**config.mk**
```make
export PLATFORM = ihp-sg13g2
export DESIGN_NAME = im_loader_flat
export DESIGN_NICKNAME = d
export VERILOG_FILES = /design/src/rtl/im_loader_pkg.sv /design/src/rtl/im_loader_if.sv /design/src/rtl/im_loader_chk.sv /design/src/rtl/im_loader.sv /design/src/flat_wrapper.sv
export SDC_FILE = /design/constraint.sdc
export NUM_CORES = 1
export LEC_CHECK = 0
export ABC_AREA = 1
export BUFFER_PORTS_ARGS = -buffer_cell sg13g2_buf_2
export CAP_MARGIN = 20
export CELL_PAD_IN_SITES_DETAIL_PLACEMENT = 1
export CELL_PAD_IN_SITES_GLOBAL_PLACEMENT = 1
export CORE_ASPECT_RATIO = 1.5
export CORE_MARGIN = 20
export CORE_UTILIZATION = 35
export DETAILED_ROUTE_END_ITERATION = 6
export HOLD_SLACK_MARGIN = 0.03
export PLACE_DENSITY = 0.77
export REMOVE_ABC_BUFFERS = 1
export SLEW_MARGIN = 20
export SYNTH_ARGS = -nofsm -noshare
export SYNTH_HDL_FRONTEND = slang
export SYNTH_SLANG_ARGS = --single-unit
```
**constraint.sdc**
```tcl
create_clock -name clk -period 1.1 [get_ports clk]
set_input_delay 0 -clock clk [delete_from_list [all_inputs] [get_ports clk]]
set_output_delay 0 -clock clk [all_outputs]
set_load 0.01 [all_outputs]
```
**src/rtl/im_loader_pkg.sv**
```systemverilog
// Shared definitions for the program loader, the instruction RAM and the PC block.
package im_loader_pkg;

    localparam int BYTE_W     = 8;
    localparam int ADDR_W_DEF = 4;
    localparam int WORD_W_DEF = 9;

    typedef enum logic [2:0] {
        S_IDLE  = 3'd0,
        S_COUNT = 3'd1,
        S_LO    = 3'd2,
        S_HI    = 3'd3,
        S_CHK   = 3'd4,
        S_DONE  = 3'd5,
        S_ERR   = 3'd6
    } state_e;

endpackage

```
**src/rtl/im_loader_if.sv**
```systemverilog
// Byte-stream input and instruction-RAM write port of the program loader.
interface im_loader_if #(
    parameter int ADDR_W = im_loader_pkg::ADDR_W_DEF,
    parameter int WORD_W = im_loader_pkg::WORD_W_DEF
);
    import im_loader_pkg::*;

    logic              in_valid;
    logic [BYTE_W-1:0] in_data;
    logic              in_ready;
    logic              we;
    logic [ADDR_W-1:0] waddr;
    logic [WORD_W-1:0] wdata;

    // Host side: drives the stream and observes the RAM writes.
    modport master (
        output in_valid, in_data,
        input  in_ready, we, waddr, wdata
    );

    // Loader side.
    modport slave (
        input  in_valid, in_data,
        output in_ready, we, waddr, wdata
    );

endinterface

```
**src/rtl/im_loader_chk.sv**
```systemverilog
// Running XOR of accepted stream bytes; used only when IM_LOADER_CHECKSUM_EN is defined.
module im_loader_chk
    import im_loader_pkg::*;
(
    input  logic              clk,
    input  logic              rst,
    input  logic              clr_i,
    input  logic              en_i,
    input  logic [BYTE_W-1:0] data_i,
    output logic [BYTE_W-1:0] acc_o
);

    logic [BYTE_W-1:0] acc_q;

    // Accumulator register: clear wins over enable.
    always_ff @(posedge clk) begin
        if (rst) begin
            acc_q <= {BYTE_W{1'b0}};
        end else if (clr_i) begin
            acc_q <= {BYTE_W{1'b0}};
        end else if (en_i) begin
            acc_q <= acc_q ^ data_i;
        end else begin
            acc_q <= acc_q;
        end
    end

    assign acc_o = acc_q;

endmodule

```
**src/rtl/im_loader.sv**
```systemverilog
// Program loader: parses count/lo/hi byte stream into instruction-RAM writes and holds the CPU
// until done. Optional trailing checksum byte under macro IM_LOADER_CHECKSUM_EN.
module im_loader
    import im_loader_pkg::*;
#(
    parameter int ADDR_W = ADDR_W_DEF,
    parameter int WORD_W = WORD_W_DEF
) (
    input  logic        clk,
    input  logic        rst,
    input  logic        start,
    im_loader_if.slave  bus,
    output logic        cpu_hold,
    output logic        done,
    output logic        error
);

    localparam logic [31:0]       DEPTH   = 32'd1 << ADDR_W;
    // High-byte bits that do not fit in the instruction word.
    localparam logic [BYTE_W-1:0] HI_MASK = 8'hFF << (WORD_W - 8);

    state_e              state_q, state_d;
    logic [ADDR_W:0]     count_q, count_d;
    logic [ADDR_W-1:0]   ptr_q, ptr_d;
    logic [BYTE_W-1:0]   lo_q, lo_d;
    logic                we_q, we_d;
    logic [ADDR_W-1:0]   waddr_q, waddr_d;
    logic [WORD_W-1:0]   wdata_q, wdata_d;
    logic                in_ready_q, in_ready_d;
    logic                cpu_hold_q, cpu_hold_d;
    logic                done_q, done_d;
    logic                error_q, error_d;
    logic                accept_s;
    logic                last_s;
    logic                chk_clr_s;
    logic                chk_en_s;

    assign accept_s = bus.in_valid && in_ready_q;
    assign last_s   = (({1'b0, ptr_q} + (ADDR_W+1)'(1)) == count_q);

`ifdef IM_LOADER_CHECKSUM_EN
    logic [BYTE_W-1:0] chk_acc_s;

    im_loader_chk u_chk (
        .clk    (clk),
        .rst    (rst),
        .clr_i  (chk_clr_s),
        .en_i   (chk_en_s),
        .data_i (bus.in_data),
        .acc_o  (chk_acc_s)
    );
`endif

    // Next-state, datapath and registered-output decode.
    always_comb begin
        state_d   = state_q;
        count_d   = count_q;
        ptr_d     = ptr_q;
        lo_d      = lo_q;
        we_d      = 1'b0;
        waddr_d   = waddr_q;
        wdata_d   = wdata_q;
        chk_clr_s = 1'b0;
        chk_en_s  = 1'b0;

        case (state_q)
            S_IDLE, S_DONE, S_ERR: begin
                if (start) begin
                    state_d   = S_COUNT;
                    ptr_d     = {ADDR_W{1'b0}};
                    chk_clr_s = 1'b1;
                end else begin
                    state_d = state_q;
                end
            end
            S_COUNT: begin
                if (accept_s) begin
                    chk_en_s = 1'b1;
                    if ((bus.in_data != 8'd0) && ({24'd0, bus.in_data} <= DEPTH)) begin
                        count_d = (ADDR_W+1)'(bus.in_data);
                        state_d = S_LO;
                    end else begin
                        state_d = S_ERR;
                    end
                end else begin
                    state_d = state_q;
                end
            end
            S_LO: begin
                if (accept_s) begin
                    chk_en_s = 1'b1;
                    lo_d     = bus.in_data;
                    state_d  = S_HI;
                end else begin
                    state_d = state_q;
                end
            end
            S_HI: begin
                if (accept_s) begin
                    chk_en_s = 1'b1;
                    if ((bus.in_data & HI_MASK) != 8'd0) begin
                        state_d = S_ERR;
                    end else begin
                        we_d    = 1'b1;
                        waddr_d = ptr_q;
                        wdata_d = WORD_W'({bus.in_data, lo_q});
                        ptr_d   = ptr_q + ADDR_W'(1);
                        if (last_s) begin
`ifdef IM_LOADER_CHECKSUM_EN
                            state_d = S_CHK;
`else
                            state_d = S_DONE;
`endif
                        end else begin
                            state_d = S_LO;
                        end
                    end
                end else begin
                    state_d = state_q;
                end
            end
`ifdef IM_LOADER_CHECKSUM_EN
            S_CHK: begin
                if (accept_s) begin
                    if (bus.in_data == chk_acc_s) begin
                        state_d = S_DONE;
                    end else begin
                        state_d = S_ERR;
                    end
                end else begin
                    state_d = state_q;
                end
            end
`endif
            default: begin
                state_d = S_IDLE;
            end
        endcase

        in_ready_d = (state_d == S_COUNT) || (state_d == S_LO) ||
                     (state_d == S_HI)    || (state_d == S_CHK);
        cpu_hold_d = (state_d != S_DONE);
        done_d     = (state_d == S_DONE);
        error_d    = (state_d == S_ERR);
    end

    // State and output registers.
    always_ff @(posedge clk) begin
        if (rst) begin
            state_q    <= S_IDLE;
            count_q    <= {(ADDR_W+1){1'b0}};
            ptr_q      <= {ADDR_W{1'b0}};
            lo_q       <= {BYTE_W{1'b0}};
            we_q       <= 1'b0;
            waddr_q    <= {ADDR_W{1'b0}};
            wdata_q    <= {WORD_W{1'b0}};
            in_ready_q <= 1'b0;
            cpu_hold_q <= 1'b1;
            done_q     <= 1'b0;
            error_q    <= 1'b0;
        end else begin
            state_q    <= state_d;
            count_q    <= count_d;
            ptr_q      <= ptr_d;
            lo_q       <= lo_d;
            we_q       <= we_d;
            waddr_q    <= waddr_d;
            wdata_q    <= wdata_d;
            in_ready_q <= in_ready_d;
            cpu_hold_q <= cpu_hold_d;
            done_q     <= done_d;
            error_q    <= error_d;
        end
    end

    assign bus.in_ready = in_ready_q;
    assign bus.we       = we_q;
    assign bus.waddr    = waddr_q;
    assign bus.wdata    = wdata_q;
    assign cpu_hold     = cpu_hold_q;
    assign done         = done_q;
    assign error        = error_q;

endmodule
```
**src/flat_wrapper.sv**
```systemverilog
// flat-port wrapper written by rule: the top's interface ports become plain ports
module im_loader_flat import im_loader_pkg::*;
#(
    parameter int ADDR_W = ADDR_W_DEF,
    parameter int WORD_W = WORD_W_DEF
)
  (clk, rst, start, cpu_hold, done, error, bus_in_valid, bus_in_data, bus_in_ready, bus_we, bus_waddr, bus_wdata);
  im_loader_if #(.ADDR_W(ADDR_W), .WORD_W(WORD_W)) bus_i ();
  input  logic clk;
  input  logic rst;
  input  logic start;
  output logic cpu_hold;
  output logic done;
  output logic error;
  input wire logic [$bits(bus_i.in_valid)-1:0] bus_in_valid;
  input wire logic [$bits(bus_i.in_data)-1:0] bus_in_data;
  output wire logic [$bits(bus_i.in_ready)-1:0] bus_in_ready;
  output wire logic [$bits(bus_i.we)-1:0] bus_we;
  output wire logic [$bits(bus_i.waddr)-1:0] bus_waddr;
  output wire logic [$bits(bus_i.wdata)-1:0] bus_wdata;
  assign bus_i.in_valid = bus_in_valid;
  assign bus_i.in_data = bus_in_data;
  assign bus_in_ready = bus_i.in_ready;
  assign bus_we = bus_i.we;
  assign bus_waddr = bus_i.waddr;
  assign bus_wdata = bus_i.wdata;
  im_loader #(.ADDR_W(ADDR_W), .WORD_W(WORD_W)) u_core (.clk(clk), .rst(rst), .start(start), .bus(bus_i), .cpu_hold(cpu_hold), .done(done), .error(error));
endmodule
```
==> metrics.md, run 1 <==
| Metric | Value |
|---|---|
| Die footprint | 19,200 sq um |
| Smallest hold slack | 0.125 ns |
| Metal3 wire length | 2.38 mm |
| CP required | 1.22 ns |
| Worst setup skew after layout | 0.00581 ns |
| Placed wire-length estimate | 5.07 mm |
| Worst Setup Path Type | flip-flop to flip-flop |
| VDD IR-drop max | 4.84 mV |
| Number of antenna cells inserted | 0 |
| Number of vias in the routed layout | 1,728 |
| Metal2 Routed Length | 4.64 mm |
| Transition time at the pin with the least slew margin | 0.177 ns |
| Remaining global-route overflow | 0 |
| All-Layer GR Usage | 5.38% |
| Post-DR wirelength/cell | 20.8 um |
| Root buf cell | sg13g2_buf_4 |
| Area growth from synthesis to layout | 38.3% |
| Largest stage delay, worst path | 0.21 ns |
| Unrepaired setup endpoints after global routing | yes |
| Max-fanout violation count | 0 |
| Number of clock buffers inserted by TritonCTS | 9 |
| Flip-flop and latch count after synthesis | 38 |
| Status | complete, but fails checks |
| Capturing point of the worst reg2reg path | u_core.error |
| I/O pin total | 30 |
| FF-to-FF path depth | 12 |
| Row count | 31 |
| Max_cap viols | 0 |
| Critical path origin | u_core.ptr_q[0] |
| Antenna violations before repair | 0 |
| Startpoint of the worst register-to-register path | u_core.ptr_q[0] |
| Min-Delay Path Class | input pin to flip-flop |
| Largest cells by area after synthesis | sg13g2_dfrbpq_1, sg13g2_a21oi_1, sg13g2_o21ai_1 |
| Number of tap cells added at floorplan | 0 |
| Height of the die | 160 um |
| Worst skew pair latency | 0.23 ns |
| Slowest library cell on the worst path | sg13g2_dfrbpq_2 |
| DRC violations left | 0 |
| Total number of clock tree sinks | 38 |
| Synthesized instance count | 214 |
| Post-layout power | 3.07 mW |
| Reg2Reg Setup Slack | -0.15 ns |
| Relative max-transition margin | 92.9% |
| Length of the first detailed-routing pass in iterations | 4 |
| Total length of routed Metal4 wires | 151 um |
| Hold path startpoint | bus_in_valid |
| Arrival time reported for the critical path endpoint | 1.37 ns |
| Count of final max-slew check failures | 0 |
| Cell type with the highest aggregate area in the netlist | sg13g2_dfrbpq_1 |
| H-Tree Level Count | 3 |
| Fmax | 802 MHz |
| Effective utilization at floorplan | 36.0% |
| Worst-case hold path end point | u_core.state_q[2] |
| Total leakage power | 278 nW |
| Gp weighted congestion | 0.496 |
| Clock tree from TritonCTS | built |
| Post-synthesis sequential area ratio | 55.5% |
| Wire length after detailed routing | 7.18 mm |
| Bufs and invs on worst path | 3 |
| Global-route wire length before repair | 11.1 mm |
| Final #Nets | 357 |
| Cell variety after synth | 25 |
| Number of cells on the worst hold path | 6 |
| Port Buffers | 29 |
| Mean number of vias per cell | 5.01 |
| Cell Pwr Density | 661 nW/um^2 |
| Core footprint | 9340 sq um |
| CP startpoint kind | flip-flop |
| Maximum number of pins on one net before global-route repair | 9 |
| CP endpoint kind | flip-flop |
| Final period util | 113% |
| Number of DRC violations after detailed-routing iteration 0 | 97 |
| Vias in the first global route | 1,792 |
| Clk pin slew, worst setup/hold paths | 0.05 ns |
| Largest driver fanout on the critical path | 5 |
| Library cell appearing most often on the critical path | sg13g2_nand3_1 |
| Buffers from clock root to sink, at most | 2 |
| Total standard cell area after synthesis | 3360 sq um |
| Number of warning messages in the yosys log | 1 |
| Shortest clock period the worst path allows after layout | 1.25 ns |
| Cell Chain, Critical Path | nand3_1, buf_4, nand2_2, buf_1, nand3_1, nand2_2, nor2b_2, nand3_1, a21oi_2, buf_1, nor2_1, and2_1 |
| Die W | 120 um |
| Share of final-layout standard cells stronger than drive strength 1 | 25.2% |
| Post-route worst setup slack | -0.147 ns |
| Final-report hold violation count | 0 |
| Largest delay contributor family on the critical path | simple AND/OR/NAND/NOR gates |
| Post-synthesis average cell area | 15.7 sq um |
| Antenna Violating Nets Remaining | 0 |
| Violations in the final reports | negative setup slack |
| Fraction of post-synthesis cell area in the top cell type by area | 55.5% |
| Final setup violation count | 6 |
==> final cells by class <==
cell class | count | area [sq um]
tie cells | 38 | 276
repair buffers | 90 | 867
inverters | 32 | 187
clock buffers | 9 | 131
fillers | 685 | 4690
flip-flops and latches | 38 | 1870
multi-input cells | 136 | 1300
clock inverters | 2 | 10.9
==> cells by family (layout without fill, tap and decap cells) <==
| family | after synthesis | count (layout) | share of synthesized area [%] |
|---|---|---|---|
| xor+xnor | 4 | 4 | 1.73 |
| compound gates | 65 | 65 | 17.9 |
| flops | 38 | 38 | 55.5 |
| simple gates | 67 | 67 | 16.8 |
| buf+inv | 39 | 133 | 7.84 |
| other cells | 1 | 38 | 0.216 |
==> layout by cell type (no fill, tap or decap) <==
cell type,count
sg13g2_xnor2_1,2
sg13g2_a22oi_1,1
sg13g2_and2_1,2
sg13g2_buf_2,36
sg13g2_nand2_2,15
sg13g2_nand3b_1,1
sg13g2_buf_4,10
sg13g2_nor3_2,4
sg13g2_nand3_1,7
sg13g2_buf_1,39
sg13g2_nor2_1,10
sg13g2_nor2b_2,1
sg13g2_tiehi,38
sg13g2_nor2_2,6
sg13g2_a21oi_1,31
sg13g2_nand2_1,18
sg13g2_dlygate4sd3_1,12
sg13g2_nor3_1,2
sg13g2_inv_1,29
sg13g2_inv_2,4
sg13g2_a21oi_2,2
sg13g2_dfrbpq_1,32
sg13g2_a221oi_1,1
sg13g2_o21ai_1,30
sg13g2_dfrbpq_2,6
sg13g2_xor2_1,2
sg13g2_inv_4,1
sg13g2_buf_8,2
sg13g2_nand4_1,1
==> worst max path at each step <==
stage                     endpoint  slack [ns]  cells past startpoint
5_1_grt               u_core.error       -0.23                     12
2_1_floorplan  u_core.bus.in_ready     -0.0001                      8
3_3_place_gp       u_core.cpu_hold       -0.08                     10
4_1_cts            u_core.cpu_hold       -0.09                     11
6_report              u_core.error       -0.15                     12
3_5_place_dp       u_core.cpu_hold       -0.13                     10
==> Yosys cell counts <==
cell type / n
sg13g2_a21oi_1: 32
sg13g2_a21oi_2: 1
sg13g2_a221oi_1: 1
sg13g2_a22oi_1: 1
sg13g2_and2_1: 2
sg13g2_buf_1: 4
sg13g2_buf_2: 1
sg13g2_buf_8: 2
sg13g2_dfrbpq_1: 38
sg13g2_inv_1: 30
sg13g2_inv_2: 2
sg13g2_nand2_1: 28
sg13g2_nand2_2: 5
sg13g2_nand3_1: 7
sg13g2_nand3b_1: 1
sg13g2_nand4_1: 1
sg13g2_nor2_1: 13
sg13g2_nor2_2: 3
sg13g2_nor2b_2: 1
sg13g2_nor3_1: 5
sg13g2_nor3_2: 1
sg13g2_o21ai_1: 30
sg13g2_tiehi: 1
sg13g2_xnor2_1: 2
sg13g2_xor2_1: 2
==> through the flow <==
| step | setup WS [ns] | area (sq um) | util (%) | setup TNS, ns | instances |
|---|---|---|---|---|---|
| 6_report | -0.147 | 4640 | 49.7 | -0.637 | 345 |
| 5_1_grt | -0.229 | 4640 | 49.7 | -1.58 | 345 |
| 4_1_cts | -0.0949 | 4510 | 48.3 | -0.363 | 337 |
| 3_5_place_dp | -0.133 | 4080 | 43.7 | -0.659 | 307 |
| 3_3_place_gp | -0.0828 | 4080 | 43.7 | -0.322 | 307 |
| 2_1_floorplan | -0.000104 | 3540 | - | -0.000104 | 244 |
==> timing repair <==
action                     in CTS  in global routing
hold endpoints to repair       22                  0
pin swaps                      11                  9
setup endpoints to repair      13                 35
setup buffers                   8                  8
hold buffers                   12                  0
resized for setup              11                 20
==> worst reg2reg max path: stages (launching register included) <==
cell	delay (ns)
sg13g2_dfrbpq_2	0.21
sg13g2_nand3_1	0.06
sg13g2_buf_4	0.10
sg13g2_nand2_2	0.06
sg13g2_buf_1	0.08
sg13g2_nand3_1	0.05
sg13g2_nand2_2	0.06
sg13g2_nor2b_2	0.06
sg13g2_nand3_1	0.14
sg13g2_a21oi_2	0.13
sg13g2_buf_1	0.10
sg13g2_nor2_1	0.04
sg13g2_and2_1	0.07
==> power by group <==
| part | internal [mW] | switching, mW |
|---|---|---|
| Clock | 0.305 | 0.324 |
| Combinational | 0.185 | 0.268 |
| Sequential | 1.96 | 0.0304 |
==> sequential cells by signal (all words and copies together), names as in the netlist <==
signal,flops
u_core.bus.we,1
u_core.bus.waddr,4
u_core.state_q,3
u_core.error,1
u_core.done,1
u_core.count_q,5
u_core.lo_q,8
u_core.ptr_q,4
u_core.bus.in_ready,1
u_core.cpu_hold,1
u_core.bus.wdata,9
==> metal layers <==
metal,global-route usage (%),vias to the layer above,part of all wire [%]
Metal5,0,-,0
Metal3,6.81,32,33
Metal2,15.7,743,65
Metal1,-,953,-
Metal4,0,0,2.1
No activity file was read; power rests on OpenSTA's default activity.
==> inputs of run 2 (changes only) <==
--- a/config.mk
+++ b/config.mk
@@ -10,12 +10,13 @@
 export CAP_MARGIN = 20
 export CELL_PAD_IN_SITES_DETAIL_PLACEMENT = 1
 export CELL_PAD_IN_SITES_GLOBAL_PLACEMENT = 1
-export CORE_ASPECT_RATIO = 1.5
+export CORE_ASPECT_RATIO = 1.25
 export CORE_MARGIN = 20
 export CORE_UTILIZATION = 35
 export DETAILED_ROUTE_END_ITERATION = 6
 export HOLD_SLACK_MARGIN = 0.03
 export PLACE_DENSITY = 0.77
+export RECOVER_POWER = 25
 export REMOVE_ABC_BUFFERS = 1
 export SLEW_MARGIN = 20
 export SYNTH_ARGS = -nofsm -noshare
==> run 2 against run 1 <==
Against the previous run:
- the flow still finishes with violations (negative setup slack)
- cell count down 2.3%
- design area decreased by 1.3%
- first-iteration DRC count is 30% lower
- power is 0.24% lower
- non-clock buffer count decreased by 8
- largest cell class unchanged
- register-to-register slack better by 0.07 ns
- count of clock-buffer cells in the layout is the same
- setup slack better by 0.068 ns
==> metrics.md, run 2 (same netlist as run 1, synthesis figures left out) <==
| Metric | Value |
|---|---|
| Post-DR wirelength/cell | 21.2 um (was 20.8 um) |
| CP endpoint kind | flip-flop (unchanged) |
| Area of the multi-input gates | 1300 sq um (about the same) |
| Max_cap viols | 0 (unchanged) |
| Largest driver fanout on the critical path | 5 (unchanged) |
| Sequential Power Share | 64.7% (about the same) |
| Post-layout power | 3.06 mW (was 3.07 mW) |
| Status | complete, but fails checks (unchanged) |
| Max-fanout violation count | 0 (unchanged) |
| Worst setup skew after layout | 0.00474 ns (was 0.00581 ns) |
| All-Layer GR Usage | 5.38% (about the same) |
| Unrepaired setup endpoints after global routing | yes (unchanged) |
| H-Tree Level Count | 3 (unchanged) |
| Arrival time reported for the critical path endpoint | 1.30 ns (was 1.37 ns) |
| Number of DRC violations after detailed-routing iteration 0 | 68 (was 97) |
| Finished layout cell area | 4580 sq um (was 4640 sq um) |
| Length of the first detailed-routing pass in iterations | 4 (unchanged) |
| Global-route wire length before repair | 11.2 mm (was 11.1 mm) |
| Maximum number of pins on one net before global-route repair | 9 (unchanged) |
| Total length of routed Metal4 wires | 161 um (was 151 um) |
| Critical path origin | u_core.ptr_q[0] (unchanged) |
| Commonest non-fill, non-tap cell in the layout | sg13g2_buf_1 (unchanged) |
| Cell Chain, Critical Path | nand3_1, nand2_2, nand2_2, nand2_2, nand2_2, nor2b_2, nand3_1, a21oi_2, nor2_1, nor2_1, nor2_2 (was nand3_1, buf_4, nand2_2, buf_1, nand3_1, nand2_2, nor2b_2, nand3_1, a21oi_2, buf_1, nor2_1, and2_1) |
| CP required | 1.22 ns (about the same) |
| Sw power | 0.630 mW (was 0.622 mW) |
| Port Buffers | 29 (unchanged) |
| Metal3 wire length | 2.68 mm (was 2.38 mm) |
| Area growth from synthesis to layout | 36.6% (was 38.3%) |
| FF-to-FF path depth | 11 (was 12) |
| Antenna Violating Nets Remaining | 0 (unchanged) |
| Worst skew pair latency | 0.23 ns (about the same) |
| Setup Total Neg Slack | -0.249 ns (was -0.637 ns) |
| Transition time at the pin with the least slew margin | 0.197 ns (was 0.177 ns) |
| Shortest clock period the worst path allows after layout | 1.18 ns (was 1.25 ns) |
| Number of vias in the routed layout | 1,727 (was 1,728) |
| Number of clock buffers inserted by TritonCTS | 9 (unchanged) |
| Smallest hold slack | 0.117 ns (was 0.125 ns) |
| Slowest library cell on the worst path | sg13g2_dfrbpq_2 (unchanged) |
| Post-route worst setup slack | -0.0792 ns (was -0.147 ns) |
| Clock tree from TritonCTS | built (unchanged) |
| Relative max-transition margin | 92.1% (was 92.9%) |
| Final setup violation count | 4 (was 6) |
| Clk pin slew, worst setup/hold paths | 0.04 ns (was 0.05 ns) |
| Root buf cell | sg13g2_buf_4 (unchanged) |
| Buffers from clock root to sink, at most | 2 (unchanged) |
| Hold path startpoint | start (was bus_in_valid) |
| Largest stage delay, worst path | 0.21 ns (about the same) |
| Height of the die | 149 um (was 160 um) |
| Number of tap cells added at floorplan | 0 (unchanged) |
| Antenna violations before repair | 0 (unchanged) |
| Library cell appearing most often on the critical path | sg13g2_nand2_2 (was sg13g2_nand3_1) |
| Violations in the final reports | negative setup slack (unchanged) |
| VDD IR-drop max | 5.14 mV (was 4.84 mV) |
| Net Sw Frac | 20.6% (was 20.3%) |
| I/O pin total | 30 (unchanged) |
| Combinational share of power | 14.4% (was 14.8%) |
| Post-DP Area | 4110 sq um (was 4080 sq um) |
| Share of the core filled with cells | 49.6% (was 49.7%) |
| Placed wire-length estimate | 5.16 mm (was 5.07 mm) |
| Final-report hold violation count | 0 (unchanged) |
| Proportion of power drawn by the clock network | 20.9% (was 20.5%) |
| Die footprint | 19,100 sq um (was 19,200 sq um) |
| Internal cell power | 2.43 mW (was 2.45 mW) |
| Final #Nets | 349 (was 357) |
| Startpoint of the worst register-to-register path | u_core.ptr_q[0] (unchanged) |
| Vias in the first global route | 1,794 (was 1,792) |
| Gp weighted congestion | 0.508 (was 0.496) |
| Remaining global-route overflow | 0 (unchanged) |
| Number of antenna cells inserted | 0 (unchanged) |
| Min-Delay Path Class | input pin to flip-flop (unchanged) |
| Number of cells on the worst hold path | 6 (unchanged) |
| Count of final max-slew check failures | 0 (unchanged) |
| CP startpoint kind | flip-flop (unchanged) |
| Wire length after detailed routing | 7.13 mm (was 7.18 mm) |
| Worst Setup Path Type | flip-flop to flip-flop (unchanged) |
| Die W | 128 um (was 120 um) |
| Filler Cells Inserted | 669 (was 685) |
| Flip-flop count of the largest register, all copies and words added | 9 (unchanged) |
| Most frequent cells in the layout | sg13g2_buf_1, sg13g2_tiehi, sg13g2_dfrbpq_1, sg13g2_a21oi_1, sg13g2_o21ai_1 (was sg13g2_buf_1, sg13g2_tiehi, sg13g2_buf_2, sg13g2_dfrbpq_1, sg13g2_a21oi_1) |
| Fmax | 848 MHz (was 802 MHz) |
| Share of final-layout standard cells stronger than drive strength 1 | 23.7% (was 25.2%) |
| Sequential Area | 1870 sq um (about the same) |
| Core footprint | 9250 sq um (was 9340 sq um) |
| Mean number of vias per cell | 5.12 (was 5.01) |
| Row count | 28 (was 31) |
| Effective utilization at floorplan | 36.3% (was 36.0%) |
| Cell Pwr Density | 668 nW/um^2 (was 661 nW/um^2) |
| Final period util | 107% (was 113%) |
| DRC violations left | 0 (unchanged) |
| Metal2 Routed Length | 4.28 mm (was 4.64 mm) |
| Total number of clock tree sinks | 38 (unchanged) |
| Total leakage power | 278 nW (about the same) |
## run 2: cell types whose count changed in the layout (fill, tap and decap cells not counted), sizes merged
cell | previous run | this run
buf | 87 | 79
## run 2: timing repair
action,CTS,global route
pin swaps,9,6
hold endpoints to repair,22,0
resized for setup,12,19
hold buffers,12,0
endpoints found under the setup margin,9,33
setup buffers,3,4
## run 2: cell type report
| cell class | instances | area share [%] |
|---|---|---|
| clock buffers | 9 | 2.85 |
| repair buffers | 82 | 17.7 |
| clock inverters | 2 | 0.237 |
| inverters | 32 | 4.04 |
| tie cells | 38 | 6.02 |
| flip-flops and latches | 38 | 40.8 |
| multi-input cells | 136 | 28.4 |
## run 2: per-layer routing
| metal | share of wire, % | GRT usage, % | vias to the layer above |
|---|---|---|---|
| Metal5 | 0 | 0 | - |
| Metal4 | 2.3 | 0 | 0 |
| Metal3 | 38 | 7.57 | 28 |
| Metal2 | 60 | 14.8 | 762 |
| Metal1 | - | - | 937 |
## run 2: path summary, 6_finish.rpt
path	endpoint	slack [ns]
min	u_core.ptr_q[3]	0.12
min reg2reg	u_core.bus.waddr[1]	0.29
max	u_core.bus.in_ready	-0.08
max reg2reg	u_core.bus.in_ready	-0.08
## run 2: power groups by stage
stage,logic (mW),registers (mW),clock network (mW)
floorplan,0.218,2.00,0
global placement,0.340,2.00,0
detailed placement,0.354,2.00,0
CTS,0.396,1.98,0.655
global route,0.494,1.98,0.712
finish,0.442,1.98,0.639
## run 2: critical path: cells and delay by family, from the launching register on
kind	cells	cell delay (ns)
AOI/OAI and AO/OA	1	0.11
DFF	1	0.21
and+or+nand+nor	10	0.74
## run 2: per-stage QoR
stage                     setup WS (ns)  std cells
after detailed placement         -0.123        307
final                           -0.0792        337
after CTS                       -0.0746        333
after global routing             -0.180        337
after floorplan               -0.000104        244
after global placement          -0.0758        307
==> inputs of run 3 (changes only) <==
--- a/config.mk
+++ b/config.mk
@@ -17,7 +17,6 @@
 export HOLD_SLACK_MARGIN = 0.03
 export PLACE_DENSITY = 0.77
 export RECOVER_POWER = 25
-export REMOVE_ABC_BUFFERS = 1
 export SLEW_MARGIN = 20
 export SYNTH_ARGS = -nofsm -noshare
 export SYNTH_HDL_FRONTEND = slang
==> run 3 against run 2 <==
Against the previous run:
- via count decreased by 0.23%
- the run ends with negative hold slack, negative setup slack unresolved
- power down 0.13%
- global-route usage down 0.13 points
==> metrics.md, run 3 (same netlist as run 1, synthesis figures left out) <==
| Metric | Value |
|---|---|
| Status | complete, but fails checks (unchanged) |
| Violations in the final reports | negative hold slack, negative setup slack (was negative setup slack) |
| Mean number of vias per cell | 5.07 (was 5.12) |
| Height of the die | 149 um (unchanged) |
| All-Layer GR Usage | 5.25% (was 5.38%) |
| Port Buffers | 29 (unchanged) |
| Number of antenna cells inserted | 0 (unchanged) |
| Unrepaired setup endpoints after global routing | yes (unchanged) |
| FF-to-FF path depth | 12 (was 11) |
| Net Sw Frac | 20.4% (was 20.6%) |
| Sequential Power Share | 64.8% (was 64.7%) |
| Antenna Violating Nets Remaining | 0 (unchanged) |
| Proportion of power drawn by the clock network | 20.5% (was 20.9%) |
| Vias in the first global route | 1,742 (was 1,794) |
| I/O pin total | 30 (unchanged) |
| Final #Nets | 352 (was 349) |
| Min-Delay Path Class | input pin to flip-flop (unchanged) |
| Gp weighted congestion | 0.488 (was 0.508) |
| Total leakage power | 277 nW (was 278 nW) |
| Root buf cell | sg13g2_buf_4 (unchanged) |
| Transition time at the pin with the least slew margin | 0.244 ns (was 0.197 ns) |
| Wire length after detailed routing | 7.08 mm (was 7.13 mm) |
| Worst skew pair latency | 0.23 ns (about the same) |
| Core footprint | 9250 sq um (unchanged) |
| Length of the first detailed-routing pass in iterations | 4 (unchanged) |
| Remaining global-route overflow | 0 (unchanged) |
| CP startpoint kind | flip-flop (unchanged) |
| Buffers from clock root to sink, at most | 2 (unchanged) |
| Clock tree from TritonCTS | built (unchanged) |
| Maximum number of pins on one net before global-route repair | 9 (unchanged) |
| Total number of clock tree sinks | 38 (unchanged) |
| Number of vias in the routed layout | 1,723 (was 1,727) |
| Commonest non-fill, non-tap cell in the layout | sg13g2_buf_1 (unchanged) |
| Flip-flop count of the largest register, all copies and words added | 9 (unchanged) |
| Sw power | 0.625 mW (was 0.630 mW) |
| Reg2Reg Setup Slack | -0.15 ns (was -0.08 ns) |
| Most frequent cells in the layout | sg13g2_buf_1, sg13g2_tiehi, sg13g2_dfrbpq_1, sg13g2_a21oi_1, sg13g2_o21ai_1 (unchanged) |
| Fmax | 801 MHz (was 848 MHz) |
| Final-report hold violation count | 7 (was 0) |
| Internal cell power | 2.43 mW (about the same) |
| Finished layout cell area | 4550 sq um (was 4580 sq um) |
| Cell Count Post-Placement | 311 (was 307) |
| Final setup violation count | 7 (was 4) |
| Die footprint | 19,100 sq um (unchanged) |
| Number of DRC violations after detailed-routing iteration 0 | 87 (was 68) |
| Global-route wire length before repair | 10.8 mm (was 11.2 mm) |
| Largest driver fanout on the critical path | 5 (unchanged) |
| Number of tap cells added at floorplan | 0 (unchanged) |
| Post-DR wirelength/cell | 20.8 um (was 21.2 um) |
| Die W | 128 um (unchanged) |
| Effective utilization at floorplan | 36.3% (unchanged) |
| Count of final max-slew check failures | 0 (unchanged) |
| Worst setup path endpoint | u_core.cpu_hold (was u_core.bus.in_ready) |
| Post-route worst setup slack | -0.149 ns (was -0.0792 ns) |
| Worst Setup Path Type | flip-flop to flip-flop (unchanged) |
| Row count | 28 (unchanged) |
| Share of final-layout standard cells stronger than drive strength 1 | 22.4% (was 23.7%) |
| Smallest hold slack | -0.0288 ns (was 0.117 ns) |
| VDD IR-drop max | 6.68 mV (was 5.14 mV) |
| Worst setup slack after placement | -0.119 ns (was -0.123 ns) |
| CP required | 1.22 ns (about the same) |
| Arrival time reported for the critical path endpoint | 1.37 ns (was 1.30 ns) |
| Combinational share of power | 14.7% (was 14.4%) |
| Startpoint of the worst register-to-register path | u_core.ptr_q[0] (unchanged) |
| Worst setup skew after layout | 0.00720 ns (was 0.00474 ns) |
| Antenna violations before repair | 0 (unchanged) |
| Max_cap viols | 0 (unchanged) |
| Area growth from synthesis to layout | 35.5% (was 36.6%) |
| Placed wire-length estimate | 5.25 mm (was 5.16 mm) |
| Post-route insts no fill | 340 (was 337) |
| Final period util | 114% (was 107%) |
| Capturing point of the worst reg2reg path | u_core.cpu_hold (was u_core.bus.in_ready) |
| Relative max-transition margin | 90.3% (was 92.1%) |
| CP endpoint kind | flip-flop (unchanged) |
| Number of clock buffers inserted by TritonCTS | 9 (unchanged) |
| H-Tree Level Count | 3 (unchanged) |
| Clk pin slew, worst setup/hold paths | 0.05 ns (was 0.04 ns) |
| Critical path origin | u_core.ptr_q[0] (unchanged) |
| Share of the core filled with cells | 49.2% (was 49.6%) |
| Shortest clock period the worst path allows after layout | 1.25 ns (was 1.18 ns) |
| Cell Pwr Density | 673 nW/um^2 (was 668 nW/um^2) |
| Max-fanout violation count | 0 (unchanged) |
| Post-DP Area | 4100 sq um (was 4110 sq um) |
| DRC violations left | 0 (unchanged) |
## run 3: per-stage QoR
stage / power (mW) / TNS [ns] / hold WS, ns
6_report: 3.06 / -0.668 / -0.0288
5_1_grt: 3.19 / -1.51 / -0.0446
4_1_cts: 3.01 / -0.474 / -0.0320
3_5_place_dp: 2.35 / -0.688 / 0.207
3_3_place_gp: 2.34 / -0.319 / 0.198
2_1_floorplan: 2.22 / 0 / 0.0527
## run 3: critical path: stages, from the launching register on
cell             delay, ns
sg13g2_dfrbpq_2       0.21
sg13g2_buf_1          0.10
sg13g2_nand2_2        0.06
sg13g2_nand2_2        0.05
sg13g2_nand3_1        0.10
sg13g2_nand2_2        0.05
sg13g2_nand2_2        0.05
sg13g2_nor2b_2        0.06
sg13g2_nand3_1        0.14
sg13g2_a21oi_2        0.14
sg13g2_nand2_2        0.08
sg13g2_nor2_2         0.06
sg13g2_inv_2          0.03
## run 3: worst min-delay path by stage
stage                   startpoint  cells past startpoint  slack, ns           endpoint
floorplan                      rst                      1       0.05  u_core.state_q[0]
global placement    bus_in_data[1]                      3       0.20  u_core.count_q[1]
detailed placement  bus_in_data[2]                      3       0.21  u_core.count_q[2]
CTS                            rst                      2      -0.03    u_core.ptr_q[0]
global route                   rst                      2      -0.04  u_core.state_q[2]
finish                         rst                      2      -0.03    u_core.ptr_q[0]
## run 3: final cells by class
| class | instances | area (sq um) |
|---|---|---|
| clock buffers | 9 | 131 |
| clock inverters | 2 | 10.9 |
| fillers | 690 | 4700 |
| inverters | 32 | 192 |
| multi-input cells | 136 | 1310 |
| flip-flops and latches | 38 | 1870 |
| tie cells | 38 | 276 |
| repair buffers | 85 | 758 |
## run 3: power by group through the flow
stage | sequential (mW) | clock (mW) | combinational, mW
after floorplan | 2.00 | 0 | 0.223
after global placement | 2.00 | 0 | 0.341
after detailed placement | 2.00 | 0 | 0.353
after CTS | 1.98 | 0.644 | 0.386
after global routing | 1.98 | 0.701 | 0.499
final | 1.98 | 0.628 | 0.450
## run 3: metal layers
metal / wire length (um) / global-route usage (%)
Metal5: 7 / 0
Metal4: 108 / 0
Metal3: 2530 / 6.81
Metal2: 4440 / 15.2
## run 3: timing repair
action | 4_1_cts | 5_1_grt
hold buffers | 8 | 1
gates resized for setup | 9 | 23
hold endpoints to repair | 19 | 9
pin swaps | 4 | 11
endpoints found under the setup margin | 18 | 34
setup buffers | 3 | 7
